$ cat config.mk
export PLATFORM = asap7
export DESIGN_NAME = serial_adder_sequencer
export DESIGN_NICKNAME = d
export VERILOG_FILES = /design/src/rtl/serial_adder_sequencer.sv
export SDC_FILE = /design/constraint.sdc
export NUM_CORES = 1
export LEC_CHECK = 0
export BUFFER_PORTS_ARGS = -buffer_cell BUFx2_ASAP7_75t_R
export CAP_MARGIN = 15
export CELL_PAD_IN_SITES_DETAIL_PLACEMENT = 1
export CELL_PAD_IN_SITES_GLOBAL_PLACEMENT = 1
export CORE_UTILIZATION = 47
export CORNER = BC
export CTS_BUF_LIST = BUFx16f_ASAP7_75t_R
export DETAILED_ROUTE_END_ITERATION = 6
export PLACE_DENSITY_LB_ADDON = 0.1
export SYNTH_ARGS = -nofsm -noshare
export SYNTH_HDL_FRONTEND = slang
export SYNTH_SLANG_ARGS = --single-unit
$ cat constraint.sdc
# times in ps, capacitances in fF
create_clock -name clock -period 280 [get_ports clock]
set_clock_uncertainty 5 [all_clocks]
set_input_delay 84 -clock clock [delete_from_list [all_inputs] [get_ports clock]]
set_output_delay 84 -clock clock [all_outputs]
set_load 0.5 [all_outputs]
$ cat src/rtl/serial_adder_sequencer.sv
// Nibble-serial adder: one 4-bit adder reused over NIBBLES cycles, LSB nibble first.
// sum/carry_out are registered and change only on entry to FINISH.
//
// state  | meaning
// IDLE   | waiting for start; operands captured when start is seen
// ADD    | one nibble per cycle through the shared adder, NIBBLES cycles
// FINISH | done pulse; final sum/carry_out already presented
module serial_adder_sequencer #(
    parameter int NIBBLES = 4
) (
    input  logic                   clock,
    input  logic                   reset,
    input  logic                   start,
    input  logic [4*NIBBLES-1:0]   alpha,
    input  logic [4*NIBBLES-1:0]   beta,
    input  logic                   carry_in,
    output logic                   busy,
    output logic                   done,
    output logic [4*NIBBLES-1:0]   sum,
    output logic                   carry_out
);

    localparam int W  = 4 * NIBBLES;
    localparam int IW = $clog2(NIBBLES);
    localparam logic [IW-1:0] LAST = IW'(NIBBLES - 1);

    typedef enum logic [1:0] {
        IDLE,
        ADD,
        FINISH
    } state_t;

    state_t          state;
    logic [IW-1:0]   index;
    logic            carry_q;
    logic [W-1:0]    a_sh;
    logic [W-1:0]    b_sh;
    logic [W-1:0]    res_sh;
    logic [4:0]      nib;

    assign nib = {1'b0, a_sh[3:0]} + {1'b0, b_sh[3:0]} + {4'd0, carry_q};

    always_ff @(posedge clock or posedge reset) begin
        if (reset) begin
            state     <= IDLE;
            index     <= '0;
            carry_q   <= 1'b0;
            a_sh      <= '0;
            b_sh      <= '0;
            res_sh    <= '0;
            busy      <= 1'b0;
            done      <= 1'b0;
            sum       <= '0;
            carry_out <= 1'b0;
        end else begin
            case (state)
                IDLE: begin
                    done <= 1'b0;
                    if (start) begin
                        a_sh    <= alpha;
                        b_sh    <= beta;
                        carry_q <= carry_in;
                        index   <= '0;
                        busy    <= 1'b1;
                        state   <= ADD;
                    end
                end
                ADD: begin
                    // result nibbles enter from the top so nibble 0 ends at bit 0
                    a_sh    <= a_sh >> 4;
                    b_sh    <= b_sh >> 4;
                    res_sh  <= {nib[3:0], res_sh[W-1:4]};
                    carry_q <= nib[4];
                    index   <= index + 1'b1;
                    if (index == LAST) begin
                        sum       <= {nib[3:0], res_sh[W-1:4]};
                        carry_out <= nib[4];
                        done      <= 1'b1;
                        state     <= FINISH;
                    end
                end
                FINISH: begin
                    done  <= 1'b0;
                    busy  <= 1'b0;
                    state <= IDLE;
                end
                default: begin
                    done  <= 1'b0;
                    busy  <= 1'b0;
                    state <= IDLE;
                end
            endcase
        end
    end

endmodule
Word-level counts from Yosys, hierarchy flattened
Index checks and enable logic that the tools add are counted.

Output and inout port bits: 19. Bits of input ports: 36. Word-level logic and storage cells: 39. Flip-flop bits (word level): 72.

Bitwise operators: 1. Mux-type cells: 15. Reductions and logical operators: 6. Add/sub/neg operators: 3. Equal/unequal tests: 4.

Operators by type and width (count): one-hot mux 16 bit (2 select lines) (2); two-way mux 16 bit (2); one-hot mux 2 bit (2 select lines) (2); AND reduction 2 bit (4); two-way mux 2 bit (3); adder 4 x 4 -> 5 bit (1); adder 5 x 1 -> 5 bit (1); two-way mux 1 bit (4); inequality test 2 bit (second input constant) (2); one-hot mux 1 bit (2 select lines) (2); adder 2 x 1 -> 2 bit (second input constant) (1); equality test 2 x 1 -> 1 bit (second input constant) (1); equality test 2 bit (second input constant) (1); zero test 2 bit (1); nonzero test 2 bit (1); inverter 1 bit (1).

Logic depth before layout (Yosys ltp)
Word-level depth: 3. Depth in mapped cells: 9. Gate-level depth less buffers: 9.

Worst setup path before layout
No wires, ideal clock.

Path type: register -> register. Start: register a_sh[0]. End: register sum[15]. Required time: 260.4 ps. Arrival time: 206.8 ps. Stages on the path, launching flop included: 10. Library setup time: 14.6 ps. Clock period less this slack: 226.5 ps. Setup slack: 53.5 ps. Buffers on the path: 0. Cells stage by stage: DFFASRHQNx1 -> INVx1 -> FAx1 -> INVx1 -> FAx1 -> FAx1 -> XNOR2x2 -> XNOR2x2 -> OR2x2 -> OA21x2.

Word-level cells in the longest chain between the ends: 2.

RTL lines: start: declaration (RTL line 36) `logic [W-1:0] a_sh;`; start signal: assignment (RTL line 60) `a_sh <= alpha;`; start signal: assignment (RTL line 70) `a_sh <= a_sh >> 4;`; adder 4 x 4 -> 5 bit (RTL line 41) `assign nib = {1'b0, a_sh[3:0]} + {1'b0, b_sh[3:0]} + {4'd0, carry_q};`; adder 5 x 1 -> 5 bit (RTL line 41); end signal: assignment (RTL line 76) `sum <= {nib[3:0], res_sh[W-1:4]};`; end: declaration (RTL line 19) `output logic [4*NIBBLES-1:0] sum,`.

No other way between the ends. A chain may end at the register's enable or synchronous reset.

Final worst setup path
Ends and elaborated chain as after synthesis.

==> results.json <==
{
  "status": "finished, final reports clean",
  "drv_cap": 0,
  "routed_wl_um": 931,
  "p_comb_share_pct": 44.0,
  "post-route-period-util_pct": 84.1,
  "p_int_w": 0.00144,
  "cts_setup_buffers": 0,
  "route.detailed.drc": 0,
  "synth_comb_area_leader": "compound AO/OA/AOI/OAI gates",
  "start_kind": "flip-flop",
  "grt_max_degree": 34,
  "overflow": 0,
  "p_clk_share_pct": 20.4,
  "cts_tree": "done",
  "start_util_pct": 48.2,
  "power_frac_seq_pct": 35.5,
  "multi_input_area_um2": 18.1,
  "powerDensity_mw_per_mm2": 37500,
  "setup_viol": 0,
  "dp_slack_ps": 47.2,
  "h-tree-depth": 3,
  "synth_top_area_share_pct": 53.0,
  "wl_m3_um": 497,
  "yosysWarningCount": 1,
  "crit_type": "reg2reg",
  "synth_top_cell_by_area": "DFFASRHQNx1",
  "layout_min_cycle_time_ps": 235,
  "ios": 55,
  "die_h_um": 12.2,
  "port_buffers": 54,
  "place.gp.congestion": 0.523,
  "synth-seq-area-share_pct": 53.0,
  "wl_m4_um": 64,
  "synth_xor_area_share_pct": 0.659,
  "p_leak_nw": 28.1,
  "synth-seq-cells": 68,
  "fillers": 730,
  "syn2layout_area_growth_pct": 23.0,
  "cts_buffers": 9,
  "synth_top_cells_by_area": "DFFASRHQNx1 53%, AOI21x1 12%, OA211x2 5.5%",
  "grt_pass1_wl_um": 1550,
  "critPathCapture": "sum[15]",
  "cts.sinks": 68,
  "slew_headroom_pct": 64.8,
  "wirelength_m2_um": 332,
  "dp_hpwl_um": 660,
  "fmax_mhz": 4250,
  "drt_pass1_iterations": 3,
  "rsz0062_at_grt": "no",
  "diodes": 0,
  "netlist_instances": 313,
  "synth_compound_area_share_pct": 22.5,
  "crit_required_ps": 297,
  "finalHoldViolations": 0,
  "vias": 3134,
  "grt_pass1_vias": 3133,
  "detail_route.wl_per_cell_um": 1.81,
  "path_max_fanout": 2,
  "fp.coreArea_um2": 101,
  "syn-cell-area_um2": 48.7,
  "cts.repair.resized": 0,
  "register_area_um2": 25.8,
  "dieArea_um2": 148,
  "clk_transition_reported_paths_ps": 8,
  "grt_usage_pct": 8.21,
  "die_x_um": 12.2,
  "slew_viol_final": 0,
  "hp-class": "reg2reg",
  "r2r_slack_ps": 45,
  "cts_buffer_depth": 2,
  "peakVddDrop_v": 0.0109,
  "syn_area_per_cell_um2": 0.155,
  "cp.arrival_ps": 252,
  "ctsHoldBuffers": 0,
  "worstReg2RegEnd": "sum[15]",
  "reg2regPathDepth": 9,
  "drive_gt1_share_pct": 29.8,
  "switching_share_pct": 36.0,
  "synth_adder_area_share_pct": 1.80,
  "hold_depth": 1,
  "nNetsFinal": 473,
  "clk_latency_ps": 37,
  "setup_slack_ps": 44.6,
  "p_sw_w": 0.000807,
  "tightest_slew_ps": 113,
  "vias_per_cell": 6.11,
  "finalSetupTns_ps": 0,
  "yosysUniqueCellTypes": 28,
  "r2r_start": "a_sh[0]",
  "cts-root-buf": "BUFx16f",
  "crit_start": "a_sh[0]",
  "cp-end-kind": "flip-flop",
  "antenna_left": 0,
  "synth-simple-area-share_pct": 12.2,
  "drt_first_iter_violations": 84,
  "rows": 37
}
power groups by stage:
stage / clock network [W] / registers [W] / logic, W
4_1_cts: 0.000461 / 0.000801 / 0.000997
6_report: 0.000459 / 0.000798 / 0.000988
2_1_floorplan: 0 / 0.000775 / 0.000903
5_1_grt: 0.000474 / 0.000812 / 0.00105
3_3_place_gp: 0 / 0.000801 / 0.000982
3_5_place_dp: 0 / 0.000806 / 0.000993
metrics by stage:
stage | total power (W) | hold WS, ps | std cells | util (%) | cell area (um2)
finish | 0.00225 | 34.1 | 513 | 59.3 | 59.9
detailed placement | 0.00180 | 34.3 | 497 | 56.1 | 56.6
global route | 0.00233 | 35.6 | 513 | 59.3 | 59.9
floorplan | 0.00168 | 32.7 | 380 | - | 51.6
CTS | 0.00226 | 34.5 | 513 | 59.3 | 59.9
global placement | 0.00178 | 33.9 | 497 | 56.1 | 56.6
cells in the mapped netlist:
master and number:
AND3x1 12, MAJx2 2, BUFx4f 2, AND2x4 10, DFFASRHQNx1 68, BUFx12f 1
AO221x1 1, INVx1 59, OR3x1 24, AND4x1 1, INVx3 2, INVx5 1
AND2x2 6, AO22x1 8, NAND2x1 3, OA211x2 23, OAI21x1 2, BUFx6f 3
BUFx3 3, BUFx2 10, NOR2x1 2, OR2x2 3, XNOR2x2 2, AOI21x1 49
FAx1 3, OA21x2 6, AO21x1 6, TIEHIx1 1
flip-flops by register name (all words and copies together), names as in the netlist, 2 cells and up:
register	flops
res_sh	12
sum	16
state	2
b_sh	16
index	2
a_sh	16
area by class of cell:
type / instances / area share (%)
repair buffers: 62 / 7.94
clock inverters: 7 / 0.609
well taps: 74 / 3.61
inverters: 62 / 4.75
clock buffers: 9 / 4.82
tie cells: 68 / 4.97
flip-flops and latches: 68 / 43.1
multi-input cells: 163 / 30.2
worst max-delay path, cell delays in order (launching register included):
cell	delay [ps]
DFFASRHQNx1	45
INVx1	15
FAx1	16
INVx1	12
FAx1	23
FAx1	25
XNOR2x2	29
XNOR2x2	21
OR2x2	13
OA21x2	15
layer usage:
metal  vias up  GRT usage [%]  share of wire (%)
M2        1782           17.3                 36
M6           0              0                  0
M4          35           2.78                6.9
M5           2           3.32                4.0
M3         119           17.0                 53
M1        1196              -                  -
M7           -              0                  0
cell usage in the layout (no fill, tap or decap):
cell type	n
OAI21x1	2
OA21x2	6
DFFASRHQNx1	68
OR2x2	3
BUFx3	6
AND4x1	1
NOR2x1	2
INVx5	1
INVx2	5
FAx1	3
BUFx6f	2
INVx3	2
AO21x1	6
AND2x2	6
AO22x1	8
INVx1	61
AO221x1	1
XNOR2x2	2
TIEHIx1	68
AND2x4	10
OA211x2	23
AOI21x1	49
MAJx2	2
NAND2x1	3
AND3x1	12
BUFx16f	9
BUFx2	54
OR3x1	24
kinds of logic (layout without fill, tap and decap cells):
kind of cell | Yosys count | in the layout
DFF | 68 | 68
other | 1 | 68
AOI/OAI and AO/OA | 95 | 95
xor gates and xnor gates | 2 | 2
buffers and inverters | 81 | 140
adders and majority gates | 5 | 5
and+or+nand+nor | 61 | 61
worst min-delay path by stage:
stage	from	to	slack, ps
floorplan	a_sh[4]	a_sh[4]	33
global route	b_sh[1]	b_sh[1]	36
CTS	a_sh[7]	a_sh[7]	34
finish	a_sh[7]	a_sh[7]	34
detailed placement	a_sh[7]	a_sh[7]	34
global placement	a_sh[4]	a_sh[4]	34
Power figures use the tool's default switching activity.
